This run uses the IHP SG13G2 PDK with a modified .lib file. The gates' delay, capacitance and power values were changed, so the results differ from those of the original IHP SG13G2. The other PDK files (.lef, .gds, wire RC) are unchanged.

File: config.mk
export PLATFORM = ihp-sg13g2
export DESIGN_NAME = spike_rate_encoder_flat
export DESIGN_NICKNAME = d
export VERILOG_FILES = /design/src/rtl/snn_pkg.sv /design/src/rtl/spike_rate_encoder_if.sv /design/src/rtl/spike_encoder_channel.sv /design/src/rtl/spike_rate_encoder.sv /design/src/flat_wrapper.sv
export SDC_FILE = /design/constraint.sdc
export NUM_CORES = 1
export LEC_CHECK = 0
export ABC_AREA = 0
export BUFFER_PORTS_ARGS = -buffer_cell sg13g2_buf_4
export CAP_MARGIN = 10
export CORE_MARGIN = 22
export CORE_UTILIZATION = 25
export CTS_CLUSTER_SIZE = 8
export DETAILED_ROUTE_END_ITERATION = 16
export LIB_FILES = /design/modified/sg13g2_stdcell_typ_1p20V_25C.lib
export PLACE_DENSITY_LB_ADDON = 0.08
export SYNTH_ARGS = -nofsm -noshare
export SYNTH_HDL_FRONTEND = slang
export SYNTH_HIERARCHICAL = 1
export SYNTH_SLANG_ARGS = --single-unit
export TNS_END_PERCENT = 5
File: constraint.sdc
create_clock -name clk_i -period 2.8 [get_ports clk_i]
set_clock_uncertainty 0.1 [all_clocks]
set_input_delay 0.42 -clock clk_i [delete_from_list [all_inputs] [get_ports clk_i]]
set_output_delay 0.42 -clock clk_i [all_outputs]
set_load 0.02 [all_outputs]
File: src/rtl/snn_pkg.sv
// Shared types and constants for the spike rate encoder: FSM states, default
// sizes and the LFSR polynomial/seed used by the stochastic encoding build.
package snn_pkg;

  typedef enum logic [1:0] {
    ENC_IDLE,
    ENC_RUN,
    ENC_DONE
  } enc_state_e;

  localparam int NUM_CH_DEFAULT  = 8;
  localparam int WIDTH_P_DEFAULT = 8;
  localparam int WINDOW_DEFAULT  = 16;

  // Fibonacci feedback taps 16,14,13,11 expressed as bit positions 15,13,12,10
  localparam logic [15:0] LFSR_TAPS    = 16'hB400;
  localparam logic [15:0] SEED_DEFAULT = 16'hACE1;

  function automatic logic [15:0] lfsr_next(input logic [15:0] s);
    return {s[14:0], ^(s & LFSR_TAPS)};
  endfunction

endpackage

File: src/rtl/spike_rate_encoder_if.sv
// Frame load bus of the spike rate encoder: packed intensities handed over on
// a valid/ready handshake.
interface spike_rate_encoder_if
  import snn_pkg::*;
#(
  parameter int NUM_CH  = NUM_CH_DEFAULT,
  parameter int WIDTH_P = WIDTH_P_DEFAULT
);

  logic                      valid_i;
  logic                      ready_o;
  logic [NUM_CH*WIDTH_P-1:0] intensity_i;

  modport master (
    output valid_i,
    output intensity_i,
    input  ready_o
  );

  modport slave (
    input  valid_i,
    input  intensity_i,
    output ready_o
  );

endinterface

File: src/rtl/spike_encoder_channel.sv
// One encoder lane: latches a channel intensity on frame load and produces the
// spike for the current timestep (accumulator carry, or LFSR compare when
// SPIKE_ENCODER_LFSR_EN is defined).
module spike_encoder_channel #(
  parameter int WIDTH_P = 8
) (
  input  logic               clk_i,
  input  logic               rst_ni,
  input  logic               load_i,
  input  logic               step_i,
  input  logic [WIDTH_P-1:0] intensity_i,
`ifdef SPIKE_ENCODER_LFSR_EN
  input  logic [WIDTH_P-1:0] rand_i,
`endif
  output logic               spike_o
);

  logic [WIDTH_P-1:0] intensity_q, intensity_d;

  always_comb begin
    intensity_d = intensity_q;
    if (load_i) intensity_d = intensity_i;
  end

  always_ff @(posedge clk_i or negedge rst_ni) begin
    if (!rst_ni) intensity_q <= '0;
    else         intensity_q <= intensity_d;
  end

`ifdef SPIKE_ENCODER_LFSR_EN
  assign spike_o = (intensity_q > rand_i);
`else
  logic [WIDTH_P-1:0] acc_q, acc_d;
  logic [WIDTH_P:0]   sum;

  // The carry out of the phase accumulator is the spike for this step
  assign sum     = {1'b0, acc_q} + {1'b0, intensity_q};
  assign spike_o = sum[WIDTH_P];

  always_comb begin
    acc_d = acc_q;
    if (load_i)      acc_d = '0;
    else if (step_i) acc_d = sum[WIDTH_P-1:0];
  end

  always_ff @(posedge clk_i or negedge rst_ni) begin
    if (!rst_ni) acc_q <= '0;
    else         acc_q <= acc_d;
  end
`endif

endmodule

File: src/rtl/spike_rate_encoder.sv
// Converts one frame of intensities into WINDOW timesteps of spikes. Optional
// stochastic encoding is enabled with the SPIKE_ENCODER_LFSR_EN macro.
module spike_rate_encoder
  import snn_pkg::*;
#(
  parameter int NUM_CH  = NUM_CH_DEFAULT,
  parameter int WIDTH_P = WIDTH_P_DEFAULT,
  parameter int WINDOW  = WINDOW_DEFAULT
`ifdef SPIKE_ENCODER_LFSR_EN
  , parameter logic [15:0] SEED = SEED_DEFAULT
`endif
) (
  input  logic                      clk_i,
  input  logic                      rst_ni,
  spike_rate_encoder_if.slave       frame,
  input  logic                      step_en_i,
  input  logic                      flush_i,
  output logic [NUM_CH-1:0]         spike_o,
  output logic                      spike_valid_o,
  output logic [$clog2(WINDOW)-1:0] step_o,
  output logic                      done_o
);

  localparam int            SW        = $clog2(WINDOW);
  localparam logic [SW-1:0] LAST_STEP = SW'(WINDOW - 1);

  enc_state_e        state_q, state_d;
  logic [SW-1:0]     step_cnt_q, step_cnt_d;
  logic [SW-1:0]     step_q, step_d;
  logic [NUM_CH-1:0] spike_q, spike_d;
  logic              spike_valid_q, spike_valid_d;
  logic              load;
  logic              advance;
  logic [NUM_CH-1:0] chan_spike;

  always_comb begin
    state_d       = state_q;
    step_cnt_d    = step_cnt_q;
    step_d        = step_q;
    spike_d       = '0;
    spike_valid_d = 1'b0;
    load          = 1'b0;
    advance       = 1'b0;
    unique case (state_q)
      ENC_IDLE: begin
        if (frame.valid_i) begin
          load       = 1'b1;
          step_cnt_d = '0;
          state_d    = ENC_RUN;
        end
      end
      ENC_RUN: begin
        if (step_en_i) begin
          advance       = 1'b1;
          spike_d       = chan_spike;
          spike_valid_d = 1'b1;
          step_d        = step_cnt_q;
          if (step_cnt_q == LAST_STEP) state_d = ENC_DONE;
          else                         step_cnt_d = step_cnt_q + 1'b1;
        end
      end
      ENC_DONE: state_d = ENC_IDLE;
      default:  state_d = ENC_IDLE;
    endcase
    // Abort wins over any load or step requested in the same cycle
    if (flush_i) begin
      state_d       = ENC_IDLE;
      step_cnt_d    = '0;
      step_d        = '0;
      spike_d       = '0;
      spike_valid_d = 1'b0;
      load          = 1'b0;
      advance       = 1'b0;
    end
  end

  always_ff @(posedge clk_i or negedge rst_ni) begin
    if (!rst_ni) begin
      state_q       <= ENC_IDLE;
      step_cnt_q    <= '0;
      step_q        <= '0;
      spike_q       <= '0;
      spike_valid_q <= 1'b0;
    end else begin
      state_q       <= state_d;
      step_cnt_q    <= step_cnt_d;
      step_q        <= step_d;
      spike_q       <= spike_d;
      spike_valid_q <= spike_valid_d;
    end
  end

`ifdef SPIKE_ENCODER_LFSR_EN
  logic [15:0] lfsr_q, lfsr_d;
  logic [31:0] lfsr_dbl;

  // Reseeding on every accept makes a frame's spike pattern repeatable
  always_comb begin
    lfsr_d = lfsr_q;
    if (load)         lfsr_d = SEED;
    else if (advance) lfsr_d = lfsr_next(lfsr_q);
  end

  always_ff @(posedge clk_i or negedge rst_ni) begin
    if (!rst_ni) lfsr_q <= SEED;
    else         lfsr_q <= lfsr_d;
  end

  assign lfsr_dbl = {lfsr_q, lfsr_q};
`endif

  for (genvar c = 0; c < NUM_CH; c++) begin : g_ch
    spike_encoder_channel #(
      .WIDTH_P (WIDTH_P)
    ) u_ch (
      .clk_i       (clk_i),
      .rst_ni      (rst_ni),
      .load_i      (load),
      .step_i      (advance),
      .intensity_i (frame.intensity_i[c*WIDTH_P +: WIDTH_P]),
`ifdef SPIKE_ENCODER_LFSR_EN
      .rand_i      (lfsr_dbl[16-c +: WIDTH_P]),
`endif
      .spike_o     (chan_spike[c])
    );
  end

  assign frame.ready_o = (state_q == ENC_IDLE);
  assign spike_o       = spike_q;
  assign spike_valid_o = spike_valid_q;
  assign step_o        = step_q;
  assign done_o        = (state_q == ENC_DONE);

endmodule
File: src/flat_wrapper.sv
// flat-port wrapper written by rule: the top's interface ports become plain ports
module spike_rate_encoder_flat import snn_pkg::*;
#(
  parameter int NUM_CH  = NUM_CH_DEFAULT,
  parameter int WIDTH_P = WIDTH_P_DEFAULT,
  parameter int WINDOW  = WINDOW_DEFAULT

)
  (clk_i, rst_ni, step_en_i, flush_i, spike_o, spike_valid_o, step_o, done_o, frame_valid_i, frame_intensity_i, frame_ready_o);
  spike_rate_encoder_if #(.NUM_CH(NUM_CH), .WIDTH_P(WIDTH_P)) frame_i ();
  input  logic clk_i;
  input  logic rst_ni;
  input  logic step_en_i;
  input  logic flush_i;
  output logic [NUM_CH-1:0] spike_o;
  output logic spike_valid_o;
  output logic [$clog2(WINDOW)-1:0] step_o;
  output logic done_o;
  input wire logic [$bits(frame_i.valid_i)-1:0] frame_valid_i;
  input wire logic [$bits(frame_i.intensity_i)-1:0] frame_intensity_i;
  output wire logic [$bits(frame_i.ready_o)-1:0] frame_ready_o;
  assign frame_i.valid_i = frame_valid_i;
  assign frame_i.intensity_i = frame_intensity_i;
  assign frame_ready_o = frame_i.ready_o;
  spike_rate_encoder #(.NUM_CH(NUM_CH), .WIDTH_P(WIDTH_P), .WINDOW(WINDOW)) u_core (.clk_i(clk_i), .rst_ni(rst_ni), .frame(frame_i), .step_en_i(step_en_i), .flush_i(flush_i), .spike_o(spike_o), .spike_valid_o(spike_valid_o), .step_o(step_o), .done_o(done_o));
endmodule
File: ihp-sg13g2_excerpts/config.mk
# Some lines of ihp-sg13g2/config.mk
# The design's config.mk overrides what is set with ?=.
export DONT_USE_CELLS += \
sg13g2_lgcp_1 \
sg13g2_sighold \
sg13g2_slgcp_1 \
sg13g2_dfrbp_2
export MIN_ROUTING_LAYER    ?= Metal2
export MAX_ROUTING_LAYER    ?= Metal5
File: ihp-sg13g2_excerpts/tech.lef
# Some lines of ihp-sg13g2/lef/sg13g2_tech.lef
LAYER Metal2
  TYPE ROUTING ;
  DIRECTION VERTICAL ;
  PITCH 0.48 ;
  WIDTH 0.20 ;
END Metal2
LAYER Metal3
  TYPE ROUTING ;
  DIRECTION HORIZONTAL ;
  PITCH 0.42 ;
  WIDTH 0.20 ;
END Metal3
LAYER Metal4
  TYPE ROUTING ;
  DIRECTION VERTICAL ;
  PITCH 0.48 ;
  WIDTH 0.20 ;
END Metal4
LAYER Metal5
  TYPE ROUTING ;
  DIRECTION HORIZONTAL ;
  PITCH 0.42 ;
  WIDTH 0.20 ;
END Metal5
# Some lines of ihp-sg13g2/lef/sg13g2_stdcell.lef
SITE CoreSite
  CLASS CORE ;
  SIZE 0.48 BY 3.78 ;
END CoreSite
File: ihp-sg13g2_excerpts/setRC.tcl
# Some lines of ihp-sg13g2/setRC.tcl
# kohm/um and pF/um, for estimates until the routed wires are extracted.
set_layer_rc -layer Metal2 -resistance 2.53519E-03 -capacitance 1.69121E-04
set_layer_rc -layer Metal3 -resistance 1.54329E-03 -capacitance 1.82832E-04
set_layer_rc -layer Metal4 -resistance 6.31424E-04 -capacitance 1.66454E-04
set_layer_rc -layer Metal5 -resistance 6.84051E-04 -capacitance 8.57431E-05
set_wire_rc -signal -resistance 2.07259E-03 -capacitance 1.73072E-04
set_wire_rc -clock -resistance 2.48603E-03 -capacitance 1.44812E-04
File: ihp-sg13g2_excerpts/modified/cells.lib
/* modified .lib: these are not the original PDK's values */
/* Excerpt of the modified library that the flow read. It holds, for a selection of cell families,
   the type with the most total area after synthesis of the first run. Some cells of the worst setup
   path after layout of the first run are included. Some of that path's arcs have their delay table,
   with only the index points near the path's slews and loads. Of an arc's conditions, only those
   that set its delay on the path are kept. The other tables are samples, cut to their first index
   points. Other cells, attributes and tables are omitted. */
/* /design/modified/sg13g2_stdcell_typ_1p20V_25C.lib (modified) */
library (sg13g2_stdcell_typ_1p20V_25C) {
  delay_model : table_lookup;
  capacitive_load_unit (1,pf);
  leakage_power_unit : "1pW";
  time_unit : "1ns";
  voltage_unit : "1V";
  nom_voltage : 1.2;
  power_lut_template (POWER_7x7ds1) {
    variable_1 : input_transition_time;
    variable_2 : total_output_net_capacitance;
  }
  lu_table_template (TIMING_DELAY_7x7ds1) {
    variable_1 : input_net_transition;
    variable_2 : total_output_net_capacitance;
  }
  power_lut_template (passive_POWER_7x1ds1) {
    variable_1 : input_transition_time;
  }
  cell (sg13g2_a21oi_1) {
    area : 9.072;
    cell_leakage_power : 171.716;
    pin (Y) {
      direction : "output";
      function : "!((A1*A2)+B1)";
      timing () {
        related_pin : "A1";
        timing_sense : negative_unate;
        timing_type : combinational;
        cell_rise (TIMING_DELAY_7x7ds1) {
          index_1 ("0.0186, 0.0966, 0.174");
          index_2 ("0.001, 0.0234");
          values ( \
            "0.0384664, 0.146536", \
            "0.0595712, 0.173153", \
            "0.071124, 0.195531" \
          );
        }
      }
    }
    pin (A1) {
      direction : "input";
      capacitance : 0.00277281;
      rise_capacitance : 0.00274705;
      fall_capacitance : 0.00279857;
    }
    pin (A2) {
      direction : "input";
      capacitance : 0.00280553;
      rise_capacitance : 0.00284815;
      fall_capacitance : 0.00276291;
    }
    pin (B1) {
      direction : "input";
      capacitance : 0.00264803;
      rise_capacitance : 0.0027129;
      fall_capacitance : 0.00258317;
    }
  }
  cell (sg13g2_and3_1) {
    area : 12.7008;
    cell_leakage_power : 156.928;
    pin (X) {
      direction : "output";
      function : "(A*B*C)";
      timing () {
        related_pin : "A";
        timing_sense : positive_unate;
        timing_type : combinational;
        cell_rise (TIMING_DELAY_7x7ds1) {
          index_1 ("0.0186, 0.0966");
          index_2 ("0.001, 0.0234, 0.039");
          values ( \
            "0.104284, 0.191989, 0.242986", \
            "0.141172, 0.229469, 0.2808" \
          );
        }
      }
    }
    pin (A) {
      direction : "input";
      capacitance : 0.00332179;
      rise_capacitance : 0.00331247;
      fall_capacitance : 0.00333111;
    }
    pin (B) {
      direction : "input";
      capacitance : 0.00329388;
      rise_capacitance : 0.00334905;
      fall_capacitance : 0.0032387;
    }
    pin (C) {
      direction : "input";
      capacitance : 0.00330445;
      rise_capacitance : 0.00337536;
      fall_capacitance : 0.00323354;
    }
  }
  cell (sg13g2_buf_1) {
    area : 7.2576;
    cell_leakage_power : 190.848;
    pin (X) {
      direction : "output";
      function : "A";
      timing () {
        related_pin : "A";
        timing_sense : positive_unate;
        timing_type : combinational;
        cell_rise (TIMING_DELAY_7x7ds1) {
          index_1 ("0.0966, 0.174, 0.3294, 0.6408");
          index_2 ("0.0234, 0.039, 0.0648");
          values ( \
            "0.205935, 0.266167, 0.365272", \
            "0.235675, 0.295793, 0.395065", \
            "0.279732, 0.339737, 0.43856", \
            "0.343631, 0.403121, 0.501819" \
          );
        }
      }
    }
    pin (A) {
      direction : "input";
      capacitance : 0.0024671;
      rise_capacitance : 0.00249908;
      fall_capacitance : 0.00243511;
    }
  }
  cell (sg13g2_buf_2) {
    area : 9.072;
    pin (X) {
      direction : "output";
      function : "A";
      timing () {
        related_pin : "A";
        timing_sense : positive_unate;
        timing_type : combinational;
        cell_rise (TIMING_DELAY_7x7ds1) {
          index_1 ("0.0966, 0.174, 0.3294");
          index_2 ("0.001, 0.0468");
          values ( \
            "0.129042, 0.227318", \
            "0.162472, 0.262792", \
            "0.210853, 0.317009" \
          );
        }
      }
    }
    pin (A) {
      direction : "input";
      capacitance : 0.00285499;
      rise_capacitance : 0.00290267;
      fall_capacitance : 0.00280732;
    }
  }
  cell (sg13g2_buf_4) {
    area : 14.5152;
    pin (X) {
      direction : "output";
      function : "A";
      timing () {
        related_pin : "A";
        timing_sense : positive_unate;
        timing_type : combinational;
        cell_fall (TIMING_DELAY_7x7ds1) {
          index_1 ("0.0186, 0.0966");
          index_2 ("0.001, 0.0936, 0.156");
          values ( \
            "0.0861735, 0.174771, 0.223641", \
            "0.137786, 0.227776, 0.276862" \
          );
        }
      }
    }
    pin (A) {
      direction : "input";
      capacitance : 0.00403534;
      rise_capacitance : 0.00420653;
      fall_capacitance : 0.00386417;
    }
  }
  cell (sg13g2_dfrbpq_1) {
    area : 48.9888;
    cell_leakage_power : 525.831;
    pin (Q) {
      direction : "output";
      function : "IQ";
      timing () {
        related_pin : "CLK";
        timing_sense : non_unate;
        timing_type : rising_edge;
        cell_rise (TIMING_DELAY_7x7ds1) {
          index_1 ("0.0186, 0.0966, 0.174");
          index_2 ("0.001, 0.0234, 0.039");
          values ( \
            "0.132865, 0.188323, 0.225141", \
            "0.164801, 0.220747, 0.257664", \
            "0.186619, 0.242462, 0.27937" \
          );
        }
      }
    }
    pin (CLK) {
      direction : "input";
      capacitance : 0.00249271;
      rise_capacitance : 0.00267242;
      fall_capacitance : 0.00228306;
      internal_power () {
        rise_power (passive_POWER_7x1ds1) {
          index_1 ("0.0186, 0.0966, 0.174");
          values ( \
            "0.00961072, 0.00927463, 0.0092976" \
          );
        }
      }
    }
    pin (D) {
      direction : "input";
      capacitance : 0.00127766;
      rise_capacitance : 0.00126858;
      fall_capacitance : 0.00128675;
    }
    pin (RESET_B) {
      direction : "input";
      capacitance : 0.00457799;
      rise_capacitance : 0.00458693;
      fall_capacitance : 0.00457054;
    }
    ff (IQ,IQN) {
      clear : "RESET_B'";
      clocked_on : "CLK";
      next_state : "D";
    }
  }
  cell (sg13g2_inv_1) {
    area : 5.4432;
    cell_leakage_power : 71.1936;
    pin (Y) {
      direction : "output";
      function : "!(A)";
      timing () {
        related_pin : "A";
        timing_sense : negative_unate;
        timing_type : combinational;
        cell_rise (TIMING_DELAY_7x7ds1) {
          index_1 ("0.0186, 0.0966, 0.174");
          index_2 ("0.001, 0.0234");
          values ( \
            "0.0160405, 0.0662196", \
            "0.0310701, 0.0993556", \
            "0.0385783, 0.125603" \
          );
        }
      }
    }
    pin (A) {
      direction : "input";
      capacitance : 0.00361299;
      rise_capacitance : 0.00367819;
      fall_capacitance : 0.00354779;
    }
  }
  cell (sg13g2_mux2_1) {
    area : 18.144;
    cell_leakage_power : 389.216;
    pin (X) {
      direction : "output";
      function : "(!S*A0)+(S*A1)";
      timing () {
        related_pin : "S";
        timing_sense : negative_unate;
        timing_type : combinational;
        when : "(A0 * !A1)";
        cell_fall (TIMING_DELAY_7x7ds1) {
          index_1 ("0.174, 0.3294");
          index_2 ("0.001, 0.0234");
          values ( \
            "0.183603, 0.246195", \
            "0.212593, 0.275275" \
          );
        }
      }
      internal_power () {
        related_pin : "S";
        rise_power (POWER_7x7ds1) {
          index_1 ("0.0186, 0.0966, 0.174");
          index_2 ("0.001, 0.0234, 0.039");
          values ( \
            "0.00816909, 0.00851163, 0.00853638", \
            "0.00808689, 0.00841206, 0.00846462", \
            "0.00805881, 0.00832026, 0.0083757" \
          );
        }
      }
    }
    pin (A0) {
      direction : "input";
      capacitance : 0.00272494;
      rise_capacitance : 0.00276655;
      fall_capacitance : 0.00268332;
    }
    pin (A1) {
      direction : "input";
      capacitance : 0.00282692;
      rise_capacitance : 0.00286836;
      fall_capacitance : 0.00278547;
    }
    pin (S) {
      direction : "input";
      capacitance : 0.0049493;
      rise_capacitance : 0.00499466;
      fall_capacitance : 0.00490395;
    }
  }
  cell (sg13g2_nand2_1) {
    area : 7.2576;
    cell_leakage_power : 80.4331;
    pin (Y) {
      direction : "output";
      function : "!(A*B)";
      timing () {
        related_pin : "A";
        timing_sense : negative_unate;
        timing_type : combinational;
        cell_rise (TIMING_DELAY_7x7ds1) {
          index_1 ("0.0186, 0.0966, 0.174");
          index_2 ("0.001, 0.0234, 0.039");
          values ( \
            "0.0279431, 0.106838, 0.160018", \
            "0.0537579, 0.159301, 0.214378", \
            "0.0666405, 0.200869, 0.262524" \
          );
        }
      }
    }
    pin (A) {
      direction : "input";
      capacitance : 0.00352083;
      rise_capacitance : 0.00357172;
      fall_capacitance : 0.00346995;
    }
    pin (B) {
      direction : "input";
      capacitance : 0.00363331;
      rise_capacitance : 0.00377716;
      fall_capacitance : 0.00348944;
    }
  }
  cell (sg13g2_nor2_1) {
    area : 7.2576;
    cell_leakage_power : 111.947;
    pin (Y) {
      direction : "output";
      function : "!(A+B)";
      internal_power () {
        related_pin : "B";
        rise_power (POWER_7x7ds1) {
          index_1 ("0.0186, 0.0966, 0.174");
          index_2 ("0.001, 0.0234, 0.039");
          values ( \
            "0.00244761, 0.00290542, 0.00290816", \
            "0.00235621, 0.00262787, 0.00266679", \
            "0.00252505, 0.00260363, 0.0026245" \
          );
        }
      }
    }
    pin (A) {
      direction : "input";
      capacitance : 0.00282783;
      rise_capacitance : 0.00280133;
      fall_capacitance : 0.00285434;
    }
    pin (B) {
      direction : "input";
      capacitance : 0.00271473;
      rise_capacitance : 0.00278328;
      fall_capacitance : 0.00264617;
    }
  }
  cell (sg13g2_nor4_1) {
    area : 10.8864;
    pin (Y) {
      direction : "output";
      function : "!(A+B+C+D)";
      timing () {
        related_pin : "A";
        timing_sense : negative_unate;
        timing_type : combinational;
        cell_rise (TIMING_DELAY_7x7ds1) {
          index_1 ("0.0186, 0.0966");
          index_2 ("0.001, 0.0234");
          values ( \
            "0.113553, 0.37495", \
            "0.138338, 0.4005" \
          );
        }
      }
    }
    pin (A) {
      direction : "input";
      capacitance : 0.00277768;
      rise_capacitance : 0.00274573;
      fall_capacitance : 0.00280961;
    }
    pin (B) {
      direction : "input";
      capacitance : 0.00279279;
      rise_capacitance : 0.0027843;
      fall_capacitance : 0.00280127;
    }
    pin (C) {
      direction : "input";
      capacitance : 0.00276427;
      rise_capacitance : 0.00277714;
      fall_capacitance : 0.00275139;
    }
    pin (D) {
      direction : "input";
      capacitance : 0.00263431;
      rise_capacitance : 0.00271975;
      fall_capacitance : 0.00254888;
    }
  }
  cell (sg13g2_o21ai_1) {
    area : 9.072;
    cell_leakage_power : 160.833;
    pin (Y) {
      direction : "output";
      function : "!((A1+A2)*B1)";
      timing () {
        related_pin : "A1";
        timing_sense : negative_unate;
        timing_type : combinational;
        cell_rise (TIMING_DELAY_7x7ds1) {
          index_1 ("0.0186, 0.0966, 0.174");
          index_2 ("0.001, 0.0234, 0.039");
          values ( \
            "0.0655047, 0.219154, 0.324364", \
            "0.0934413, 0.250911, 0.356399", \
            "0.111606, 0.27809, 0.383963" \
          );
        }
      }
    }
    pin (A1) {
      direction : "input";
      capacitance : 0.00354013;
      rise_capacitance : 0.00363739;
      fall_capacitance : 0.00344287;
    }
    pin (A2) {
      direction : "input";
      capacitance : 0.00350763;
      rise_capacitance : 0.00370392;
      fall_capacitance : 0.00331134;
    }
    pin (B1) {
      direction : "input";
      capacitance : 0.00337011;
      rise_capacitance : 0.0034646;
      fall_capacitance : 0.00327562;
    }
  }
  cell (sg13g2_or2_1) {
    area : 9.072;
    cell_leakage_power : 129.831;
    pin (X) {
      direction : "output";
      function : "(A+B)";
      timing () {
        related_pin : "A";
        timing_sense : positive_unate;
        timing_type : combinational;
        cell_rise (TIMING_DELAY_7x7ds1) {
          index_1 ("0.0186, 0.0966, 0.174");
          index_2 ("0.001, 0.0234, 0.039");
          values ( \
            "0.0434024, 0.0942026, 0.127646", \
            "0.0720184, 0.123222, 0.156706", \
            "0.0904727, 0.142345, 0.175798" \
          );
        }
      }
    }
    pin (A) {
      direction : "input";
      capacitance : 0.00224656;
      rise_capacitance : 0.00223796;
      fall_capacitance : 0.00225515;
    }
    pin (B) {
      direction : "input";
      capacitance : 0.00209038;
      rise_capacitance : 0.00213755;
      fall_capacitance : 0.0020432;
    }
  }
  cell (sg13g2_xnor2_1) {
    area : 14.5152;
    cell_leakage_power : 257.092;
    pin (Y) {
      direction : "output";
      function : "!(A^B)";
      timing () {
        related_pin : "A";
        timing_sense : non_unate;
        timing_type : combinational;
        cell_rise (TIMING_DELAY_7x7ds1) {
          index_1 ("0.0186, 0.0966");
          index_2 ("0.001, 0.0234");
          values ( \
            "0.0429729, 0.147268", \
            "0.0647309, 0.172681" \
          );
        }
      }
    }
    pin (A) {
      direction : "input";
      capacitance : 0.0062964;
      rise_capacitance : 0.00633358;
      fall_capacitance : 0.00625923;
    }
    pin (B) {
      direction : "input";
      capacitance : 0.00569891;
      rise_capacitance : 0.00572276;
      fall_capacitance : 0.00567505;
    }
  }
}
The following results are with the modified .lib, not the original.
# Cells and area after synthesis of the first run, for the excerpt's cell types
# cell n area_um2
set synth_cells_by_type {}
lappend synth_cells_by_type {dfrbpq_1 147 7201.4}
lappend synth_cells_by_type {mux2_1 96 1741.8}
lappend synth_cells_by_type {nor2_1 134 972.5}
lappend synth_cells_by_type {xnor2_1 40 580.6}
lappend synth_cells_by_type {nand2_1 70 508.0}
lappend synth_cells_by_type {a21oi_1 44 399.2}
lappend synth_cells_by_type {or2_1 32 290.3}
lappend synth_cells_by_type {o21ai_1 28 254.0}
lappend synth_cells_by_type {and3_1 17 215.9}
lappend synth_cells_by_type {buf_1 18 130.6}
lappend synth_cells_by_type {buf_4 8 116.1}
lappend synth_cells_by_type {inv_1 19 103.4}
lappend synth_cells_by_type {nor4_1 3 32.7}
lappend synth_cells_by_type {{types not in the excerpt (16)} 191 2170.0}
lappend synth_cells_by_type {{all cells} 847 14716.6}

# Cell delays on the worst setup path of the routed design of the first run
# Loads are pin plus wire capacitance. Wire resistance can move a delay away from a plain table lookup.
dict set report layout_path_start {
  path_type {in2reg}
  input_arrival_ns 0.4200
}
# cell pins edge_in_out input_wire_delay_ns in_slew_ns fanout load_pF arc_delay_ns
set layout_path_arcs {}
lappend layout_path_arcs {dlygate4sd3_1 {A to X} {fall to fall} 0.0000 0.0000 1 0.0054 0.5023}
lappend layout_path_arcs {buf_4 {A to X} {fall to fall} 0.0001 0.0600 7 0.0349 0.1459}
lappend layout_path_arcs {nor4_1 {A to Y} {fall to rise} 0.0008 0.0565 2 0.0144 0.2814}
lappend layout_path_arcs {buf_2 {A to X} {rise to rise} 0.0004 0.2838 6 0.0338 0.2707}
lappend layout_path_arcs {buf_1 {A to X} {rise to rise} 0.0013 0.1154 8 0.0436 0.2903}
lappend layout_path_arcs {buf_1 {A to X} {rise to rise} 0.0016 0.2523 6 0.0372 0.3105}
lappend layout_path_arcs {mux2_1 {S to X} {rise to fall} 0.0004 0.2174 1 0.0048 0.2024}
dict set report layout_capture {
  arrival_time_ns 2.4281
  required_time_ns 3.1606
  path_slack_ns 0.7325
}

The following results are with the modified .lib, not the original.
==> flow_summary.ini, run 1 <==
[setup_path]
crit_family = buffers and inverters
cp_num_buf_inv = 5
crit_required_ns = 3.16
crit_type = in2reg
cp-start-kind = input pin
crit_slowest_cell = dlygate4sd3_1
crit_path_max_fanout = 8
crit_path_frequent_cell = buf_1
worstPathArrival_ns = 2.43
critPathMaxStageDelay_ns = 0.50
endpoint_kind = flop
crit_chain = dlygate4sd3_1 > buf_4 > nor4_1 > buf_2 > buf_1 > buf_1 > mux2_1

[logic_synthesis]
synth_cell_types = 29
yosysWarnings = 12
synth_top_area_share_pct = 48.9
syn_area_um2 = 14700
netlist_top_cells_area = dfrbpq_1 49%, mux2_1 12%, nor2_1 6.6%, xnor2_1 3.9%, nand2_1 3.5%
synthFlopType = dfrbpq_1
synth_xor_area_share_pct = 7.10
ys_ff_latch = 147
synthCells = 847
synth_area_per_cell_um2 = 17.4
synth_comb_area_leader = simple AND/OR/NAND/NOR gates
synth_compound_area_share_pct = 6.78
synth_simple_gate_area_share_pct = 22.8
synth_largest_area_cell = dfrbpq_1
synth_nets = 916
synthMuxAreaShare_pct = 11.8
synth-seq-area-share_pct = 48.9

[timing]
fmax_mhz = 484
finalCritPeriodShare_pct = 73.8
hold_violations = 0
drv_fanout = 1
rsz0062_at_grt = false
drv_slew = 0
tightest_slew_ns = 0.366
finalSetupViolations = 0
setup_ws_ns = 0.733
relSlewSlack_pct = 85.4
period_minus_slack_ns = 2.07
finalSetupTns_ns = 0

[finish]
fillCellCount = 3835
final_common_cell = dfrbpq_1
fin_nets = 1168
layout-drive-gt1-share_pct = 14.5
instances_no_fill = 1110
area.growth.synth_to_final_pct = 29.0
layout_common_cells = 147 x dfrbpq_1, 134 x nor2_1, 96 x mux2_1
n_antenna_cell = 0

[run_status]
status = finished, violations left
violations = max-fanout violations

[floorplanning]
initial_utilization_pct = 25.1
core_area_um2 = 58600
n_tap_cell = 0
core.rowCount = 64
die_width_um = 287
die_area_um2 = 82200
die_y_um = 287
io_pins = 84

[clock_tree]
cts_sinks = 147
clkTransAtPathRegs_ns = 0.04
clockRootBuffer = buf_8
cts_resized = 0
htreeDepth = 5
cts_buffer_depth = 3
clock_latency_ns = 0.56
cts_tree = built
cts_buffers = 49

[placed_design]
gp_congestion = 0.480
dp_hpwl_mm = 20.9
io_buffer_count = 83
pre_cts_ws_ns = 0.579
numPlacedInstances = 982

[flow_run]
drv_cap = 0

[global_route]
grt_max_degree = 17
overflow = 0
grt_pass1_vias = 6933
grt_use_total_pct = 4.72
antenna_found_initial = 0
grt_pass1_wl_mm = 45.2

[power_and_ir_drop]
power.density_nw_per_um2 = 374
p_clk_share_pct = 38.8
p_int_mw = 5.50
p_leak_nw = 3560
vdd_drop_max_mv = 6.17
swShare_pct = 22.3
power_frac_comb_pct = 16.0
power_frac_seq_pct = 45.2
p_sw_mw = 1.58

[drt]
drc_errors = 0
vias = 6215
dr.pass1.iters = 6
finalWirelength_mm = 28.2
via_per_inst = 5.60
drt_iter0_markers = 145
antenna_left = 0
wl_per_cell_um = 25.4

[worst_hold_path]
hp-class = in2reg
==> synth_stat cells, types with 16 or more instances <==
cell type,count
a21oi_1,44
a221oi_1,16
and2_1,18
and3_1,17
buf_1,18
dfrbpq_1,147
inv_1,19
mux2_1,96
nand2_1,70
nand3_1,32
nor2_1,134
nor2b_1,35
nor3_1,17
o21ai_1,28
or2_1,32
xnor2_1,40
xor2_1,32
==> tightest hold or removal path, stage by stage <==
cell	delay, ns
buf_4	0.09
nand2_2	0.10
nor4_1	0.06
==> layout make-up <==
class                      instances  area, µm²  share of cell area (%)
sequential                       147       7200                    37.9
inverter                          19        103                   0.545
timing repair buffer             228       2940                    15.5
multi-input combinational        654       7140                    37.6
clock buffer                      62       1600                    8.42
==> kinds of logic after synthesis <==
logic type | Yosys count
DFF | 147
AOI/OAI and AO/OA | 97
muxes | 96
xor gates and xnor gates | 72
and+or+nand+nor | 389
buffers and inverters | 46
==> per-stage QoR <==
step	total power, mW	hold WS (ns)	utilization, %	instance area (µm²)
detailed placement	4.31	0.163	27.8	16300
finish	7.09	0.0479	32.4	19000
CTS	7.17	0.00408	32.4	19000
global placement	4.31	0.169	27.8	16300
global route	7.44	0.00767	32.4	19000
floorplan	4.01	0.156	-	14700
==> timing repair <==
action | CTS | global route
setup endpoints to repair | 0 | 0
hold buffers | 66 | 0
setup buffers | 0 | 0
hold endpoints to repair | 68 | 0
==> state kept, by name (all words and copies together), names as in the netlist <==
| register | flops |
|---|---|
| u_core/step_o | 4 |
| u_core/state_q | 2 |
| u_core/step_cnt_q | 4 |
| u_core/spike_o | 8 |
| u_core/g_ch.u_ch/intensity_q | 64 |
| u_core/spike_valid_o | 1 |
| u_core/g_ch.u_ch/acc_q | 64 |
==> final timing paths <==
| path | from | depth (start not counted) | slack, ns | endpoint |
|---|---|---|---|---|
| max in group asynchronous | rst_ni | 3 | 1.75 | u_core/spike_o[0]$_DFF_PN0_ |
| hold / removal | step_en_i | 3 | 0.05 | u_core/state_q[1]$_DFFE_PN0P_ |
| setup reg to reg | u_core/state_q[0]$_DFFE_PN0P_ | 7 | 1.00 | u_core/g_ch[5].u_ch/acc_q[7]$_DFFE_PN0P_ |
| hold reg to reg | u_core/step_o[1]$_DFFE_PN0P_ | 2 | 0.17 | u_core/step_o[1]$_DFFE_PN0P_ |
| min in group asynchronous | rst_ni | 2 | 0.21 | u_core/g_ch[2].u_ch/acc_q[5]$_DFFE_PN0P_ |
| setup / recovery | flush_i | 7 | 0.73 | u_core/g_ch[0].u_ch/intensity_q[7]$_DFFE_PN0P_ |
==> per-layer routing <==
layer   GRT usage [%]  vias up  wire (µm)  share of wire [%]
Metal3           7.74        9      12400                 44
Metal4              0        0         31               0.11
Metal5              0        -          0                  0
Metal1              -     3511          -                  -
Metal2           11.5     2695      15800                 56
==> power by group through the flow <==
stage	combinational, mW	sequential, mW	clock [mW]
floorplan	0.856	3.15	0
global placement	1.07	3.24	0
detailed placement	1.08	3.24	0
CTS	1.15	3.21	2.81
global route	1.27	3.25	2.92
finish	1.13	3.20	2.75
Note: power is estimated with default switching activity, not from simulation.
==> run 2, diff against run 1 <==
--- a/config.mk
+++ b/config.mk
@@ -5,7 +5,7 @@
 export SDC_FILE = /design/constraint.sdc
 export NUM_CORES = 1
 export LEC_CHECK = 0
-export ABC_AREA = 0
+export ABC_AREA = 1
 export BUFFER_PORTS_ARGS = -buffer_cell sg13g2_buf_4
 export CAP_MARGIN = 10
 export CORE_MARGIN = 22
==> constraint.sdc (replaced) <==
create_clock -name clk_i -period 1.7 [get_ports clk_i]
set_clock_uncertainty 0.1 [all_clocks]
set_input_delay 0.255 -clock clk_i [delete_from_list [all_inputs] [get_ports clk_i]]
set_output_delay 0.255 -clock clk_i [all_outputs]
set_load 0.02 [all_outputs]
The following results are with the modified .lib, not the original.
==> flow_summary.ini, run 2 <==
[run_status]
status = finished, violations left
violations = max-fanout violations

[logic_synthesis]
synthCells = 823
synth_cell_types = 26
synth_most_common_cell = inv_1
synth_comb_area_leader = compound AO/OA/AOI/OAI gates
synthFlopType = dfrbpq_1
synth-seq-area-share_pct = 51.4
synth_top_area_share_pct = 51.4
syn_area_um2 = 14000
synth_largest_area_cell = dfrbpq_1
synthMuxAreaShare_pct = 7.36
yosys-top-cells-count = 186 x inv_1, 147 x dfrbpq_1, 64 x nand2_1, 52 x a22oi_1
yosysWarnings = 12
synth_nets = 892
synth_xor_area_share_pct = 9.95
synth_simple_gate_area_share_pct = 11.5
synth_area_per_cell_um2 = 17.0
synth_compound_area_share_pct = 11.8
netlist_top_cells_area = dfrbpq_1 51%, inv_1 7.2%, mux2_1 6.2%, a21oi_2 5.0%, xnor2_1 5.0%
ys_ff_latch = 147

[flow_run]
drv_cap = 0

[clock_tree]
cts_sinks = 147
cts_buffers = 49
htreeDepth = 5
clkTransAtPathRegs_ns = 0.04
clockRootBuffer = buf_8
cts_buffer_depth = 3
cts_tree = built
clock_latency_ns = 0.56

[floorplanning]
die_y_um = 281
die_area_um2 = 78800
die_width_um = 281
n_tap_cell = 0
core.rowCount = 62
core_area_um2 = 55300
io_pins = 84
initial_utilization_pct = 25.3

[finish]
fin_nets = 1168
area.growth.synth_to_final_pct = 34.9
design_area_um2 = 18900
n_antenna_cell = 0
final_common_cell = inv_1
instances_no_fill = 1110
layout-drive-gt1-share_pct = 24.6
layout_common_cells = 186 x inv_1, 147 x dfrbpq_1, 85 x buf_4
post-route-util_pct = 34.1

[timing]
drv_slew = 0
timing.hold.ws_ns = 0.0630
period_minus_slack_ns = 1.64
hold_violations = 0
drv_fanout = 1
rsz0062_at_grt = true
finalCritPeriodShare_pct = 96.3
setup_ws_ns = 0.0629
finalSetupViolations = 0
relSlewSlack_pct = 87.9
fmax_mhz = 611
finalSetupTns_ns = 0
tightest_slew_ns = 0.303

[power_and_ir_drop]
p_total_mw = 17.1
p_leak_nw = 3320
p_clk_share_pct = 26.5
p_int_mw = 12.2
swShare_pct = 28.7
power_frac_seq_pct = 39.4
power_frac_comb_pct = 34.1
p_sw_mw = 4.91
vdd_drop_max_mv = 14.4
power.density_nw_per_um2 = 903

[drt]
antenna_left = 0
wl_metal4_um = 68
top_layer = Metal4
wl_per_cell_um = 23.7
drt_iter0_markers = 134
dr.pass1.iters = 4
via_per_inst = 5.22
dr_wl_metal3_mm = 12.7
wl_metal2_mm = 13.5
drc_errors = 0
finalWirelength_mm = 26.3
vias = 5789

[global_route]
antenna_found_initial = 0
overflow = 0
grt_pass1_wl_mm = 41.5
grt_pass1_vias = 6444
grt_max_degree = 17
grt_use_total_pct = 4.60

[placed_design]
gp_congestion = 0.491
io_buffer_count = 83
dp_hpwl_mm = 19.3
dpl_cell_area_um2 = 16100
pre_cts_ws_ns = -0.0707
numPlacedInstances = 978

[setup_path]
crit_type = in2reg
cp-startpoint = flush_i
endpoint_kind = flop
worstPathArrival_ns = 2.00
crit_path_max_fanout = 8
r2r_start = u_core/step_cnt_q[1]$_DFFE_PN0P_
cp-start-kind = input pin
crit_required_ns = 2.06

[worst_hold_path]
hp-class = in2async
## run 2: cell count changes after synthesis, sizes merged, moves of 25 or more
cell   before  now
inv        19  191
nor2      134   50
a22oi       1   52
mux2       96   56
nand3      32    0
a21oi      44   69
## run 2: layout make-up
type,count,area [µm²]
Fill cell,3571,36500
Sequential cell,147,7200
Multi-Input combinational cell,477,5720
Timing Repair Buffer,233,3320
Clock buffer,62,1600
Inverter,191,1050
## run 2: power groups by stage
stage	logic, mW	registers [mW]	clock network (mW)
final	5.82	6.72	4.52
after global routing	6.53	6.88	4.81
after CTS	5.88	6.75	4.65
after detailed placement	5.71	6.78	0
after global placement	5.70	6.80	0
after floorplan	4.29	6.59	0
## run 2: per-layer routing
metal   GRT usage, %  up-vias
Metal1             -     3285
Metal2          10.4     2495
Metal3          8.19        9
Metal4             0        0
Metal5             0        -
## run 2: worst paths after layout
kind	end	slack, ns	depth (start not counted)
min	u_core/g_ch[4].u_ch/acc_q[1]$_DFFE_PN0P_	0.06	2
min reg2reg	u_core/g_ch[7].u_ch/acc_q[0]$_DFFE_PN0P_	0.16	2
max	u_core/g_ch[3].u_ch/acc_q[1]$_DFFE_PN0P_	0.06	13
max in group asynchronous	u_core/g_ch[7].u_ch/acc_q[4]$_DFFE_PN0P_	0.98	3
max reg2reg	u_core/g_ch[5].u_ch/intensity_q[1]$_DFFE_PN0P_	0.11	8
min in group clk_i	u_core/g_ch[7].u_ch/acc_q[0]$_DFFE_PN0P_	0.16	2
## run 2: cell families (layout without fill, tap and decap cells)
kind of cell	Yosys count	after routing
simple gates	187	187
mux	56	56
xor+xnor	96	96
flops	147	147
compound gates	138	138
buf+inv	199	486
## run 2: what timing repair did
item / in CTS / in global routing
gates resized for setup: 1 / 12
endpoints found under the hold margin: 75 / 0
hold buffers: 68 / 0
setup buffers: 2 / 0
setup endpoints to repair: 2 / 30
pin swaps: 1 / 1
## run 2: critical path, stage by stage
cell           delay [ns]
dlygate4sd3_1        0.51
buf_4                0.14
nor3_2               0.12
inv_2                0.04
o21ai_1              0.13
nor2_2               0.08
buf_8                0.13
buf_8                0.14
buf_8                0.12
nor2_2               0.13
nor2b_1              0.13
a22oi_1              0.05
inv_1                0.02
==> run 3, diff against run 2 <==
--- a/config.mk
+++ b/config.mk
@@ -14,6 +14,7 @@
 export DETAILED_ROUTE_END_ITERATION = 16
 export LIB_FILES = /design/modified/sg13g2_stdcell_typ_1p20V_25C.lib
 export PLACE_DENSITY_LB_ADDON = 0.08
+export SETUP_SLACK_MARGIN = 0.1
 export SYNTH_ARGS = -nofsm -noshare
 export SYNTH_HDL_FRONTEND = slang
 export SYNTH_HIERARCHICAL = 1
==> constraint.sdc (replaced) <==
create_clock -name clk_i -period 1.5 [get_ports clk_i]
set_clock_uncertainty 0.1 [all_clocks]
set_input_delay 0.225 -clock clk_i [delete_from_list [all_inputs] [get_ports clk_i]]
set_output_delay 0.225 -clock clk_i [all_outputs]
set_load 0.02 [all_outputs]
The following results are with the modified .lib, not the original.
==> flow_summary.ini, run 3 (synthesis gave the netlist of run 2 again) <==
[run_status]
status = finished, violations left
violations = negative hold slack, max-fanout violations

[floorplanning]
die_width_um = 281
core_area_um2 = 55300
initial_utilization_pct = 25.3
die_area_um2 = 78800
core.rowCount = 62
io_pins = 84
die_y_um = 281
n_tap_cell = 0

[setup_path]
cp_num_buf_inv = 5
crit_slowest_cell = dfrbpq_2
critPathMaxStageDelay_ns = 0.17
cp-start-kind = flop
crit_family = buffers and inverters
crit_type = reg2reg
crit_required_ns = 1.86
worstPathArrival_ns = 1.83
crit_path_max_fanout = 7
endpoint_kind = flop
crit_chain = or2_2 > nor3_2 > a21oi_2 > o21ai_1 > nor2_2 > buf_8 > buf_16 > buf_16 > nor2_2 > buf_2 > a22oi_1 > inv_1

[power_and_ir_drop]
vdd_drop_max_mv = 14.3
power.density_nw_per_um2 = 1020
p_total_mw = 20.2
p_leak_nw = 3270

[placed_design]
gp_congestion = 0.487
dp_hpwl_mm = 19.4
numPlacedInstances = 999
io_buffer_count = 83

[timing]
drv_fanout = 1
finalSetupViolations = 0
tightest_slew_ns = 0.342
fmax_mhz = 677
hold_violations = 1
period_minus_slack_ns = 1.48
timing.hold.ws_ns = -0.0287
drv_slew = 0
rsz0062_at_grt = true
finalCritPeriodShare_pct = 98.5
relSlewSlack_pct = 86.3

[clock_tree]
cts_hold_buffers = 69
clock_latency_ns = 0.56
cts_sinks = 147
cts_tree = built
cts_buffer_depth = 3
clockRootBuffer = buf_8
cts_buffers = 49
clkTransAtPathRegs_ns = 0.04
htreeDepth = 5

[finish]
n_antenna_cell = 0
fin_nets = 1205
instances_no_fill = 1148
layout-drive-gt1-share_pct = 27.4
area.growth.synth_to_final_pct = 41.9
fillCellCount = 3523
final_common_cell = inv_1
layout_common_cells = 186 x inv_1, 143 x dfrbpq_1, 85 x buf_4

[global_route]
grt_pass1_vias = 6597
grt_pass1_wl_mm = 42.1
antenna_found_initial = 0
overflow = 0
grt_use_total_pct = 4.62
grt_max_degree = 17

[drt]
vias = 5904
dr.pass1.iters = 4
via_per_inst = 5.14
drc_errors = 0
wl_per_cell_um = 23.1
antenna_left = 0
finalWirelength_mm = 26.6
drt_iter0_markers = 120

[flow_run]
drv_cap = 0

[worst_hold_path]
hp-class = in2reg
## run 3: final cells by class
cell class | count | area [µm²] | area share, %
Timing Repair Buffer | 270 | 4220 | 21.2
Clock buffer | 63 | 1610 | 8.08
Multi-Input combinational cell | 477 | 5780 | 29.1
Sequential cell | 147 | 7210 | 36.3
Inverter | 191 | 1050 | 5.30
## run 3: timing repair
item / CTS / global route
setup endpoints to repair: 111 / 131
gates resized for setup: 48 / 15
pin swaps: 49 / 7
setup buffers: 16 / 2
endpoints found under the hold margin: 81 / 1
## run 3: path summary, 6_finish.rpt
path,from,end,slack [ns],cells after the start
max in group asynchronous,rst_ni,u_core/g_ch[7].u_ch/acc_q[4]$_DFFE_PN0P_,0.32,4
hold / removal,step_en_i,u_core/state_q[1]$_DFFE_PN0P_,-0.03,6
setup reg to reg,u_core/state_q[1]$_DFFE_PN0P_,u_core/g_ch[3].u_ch/acc_q[4]$_DFFE_PN0P_,0.02,12
hold reg to reg,u_core/g_ch[2].u_ch/acc_q[0]$_DFFE_PN0P_,u_core/g_ch[2].u_ch/acc_q[0]$_DFFE_PN0P_,0.16,2
setup / recovery,u_core/state_q[1]$_DFFE_PN0P_,u_core/g_ch[3].u_ch/acc_q[4]$_DFFE_PN0P_,0.02,12
min in group asynchronous,rst_ni,u_core/g_ch[5].u_ch/acc_q[4]$_DFFE_PN0P_,0.51,3
## run 3: per-layer routing
layer | track usage (%) | up-vias | wire [µm]
Metal1 | - | 3380 | -
Metal2 | 10.9 | 2511 | 14600
Metal3 | 7.85 | 13 | 11900
Metal4 | 0 | 0 | 53
Metal5 | 0 | - | 0
## run 3: stage by stage
stage	utilization (%)	TNS (ns)	worst slack [ns]	hold WS [ns]	area [µm²]
floorplan	-	-0.200	-0.0251	0.143	14000
global placement	29.5	-10.17	-0.165	0.150	16300
detailed placement	29.5	-11.50	-0.189	0.152	16300
CTS	35.7	0	0.000328	-0.0672	19700
global route	35.9	-2.87	-0.0833	-0.0396	19900
finish	35.9	0	0.0227	-0.0287	19900
## run 3: where the power goes
part | switching [mW] | internal (mW)
combinational | 3.38 | 4.10
clock | 1.45 | 3.65
sequential | 0.884 | 6.73
total | 5.71 | 14.5
## run 3: worst min-delay path, cell delays in order
cell and delay [ns]:
buf_4 0.09, inv_1 0.04, a21oi_2 0.05, o21ai_1 0.06, buf_1 0.11, nor2_1 0.03
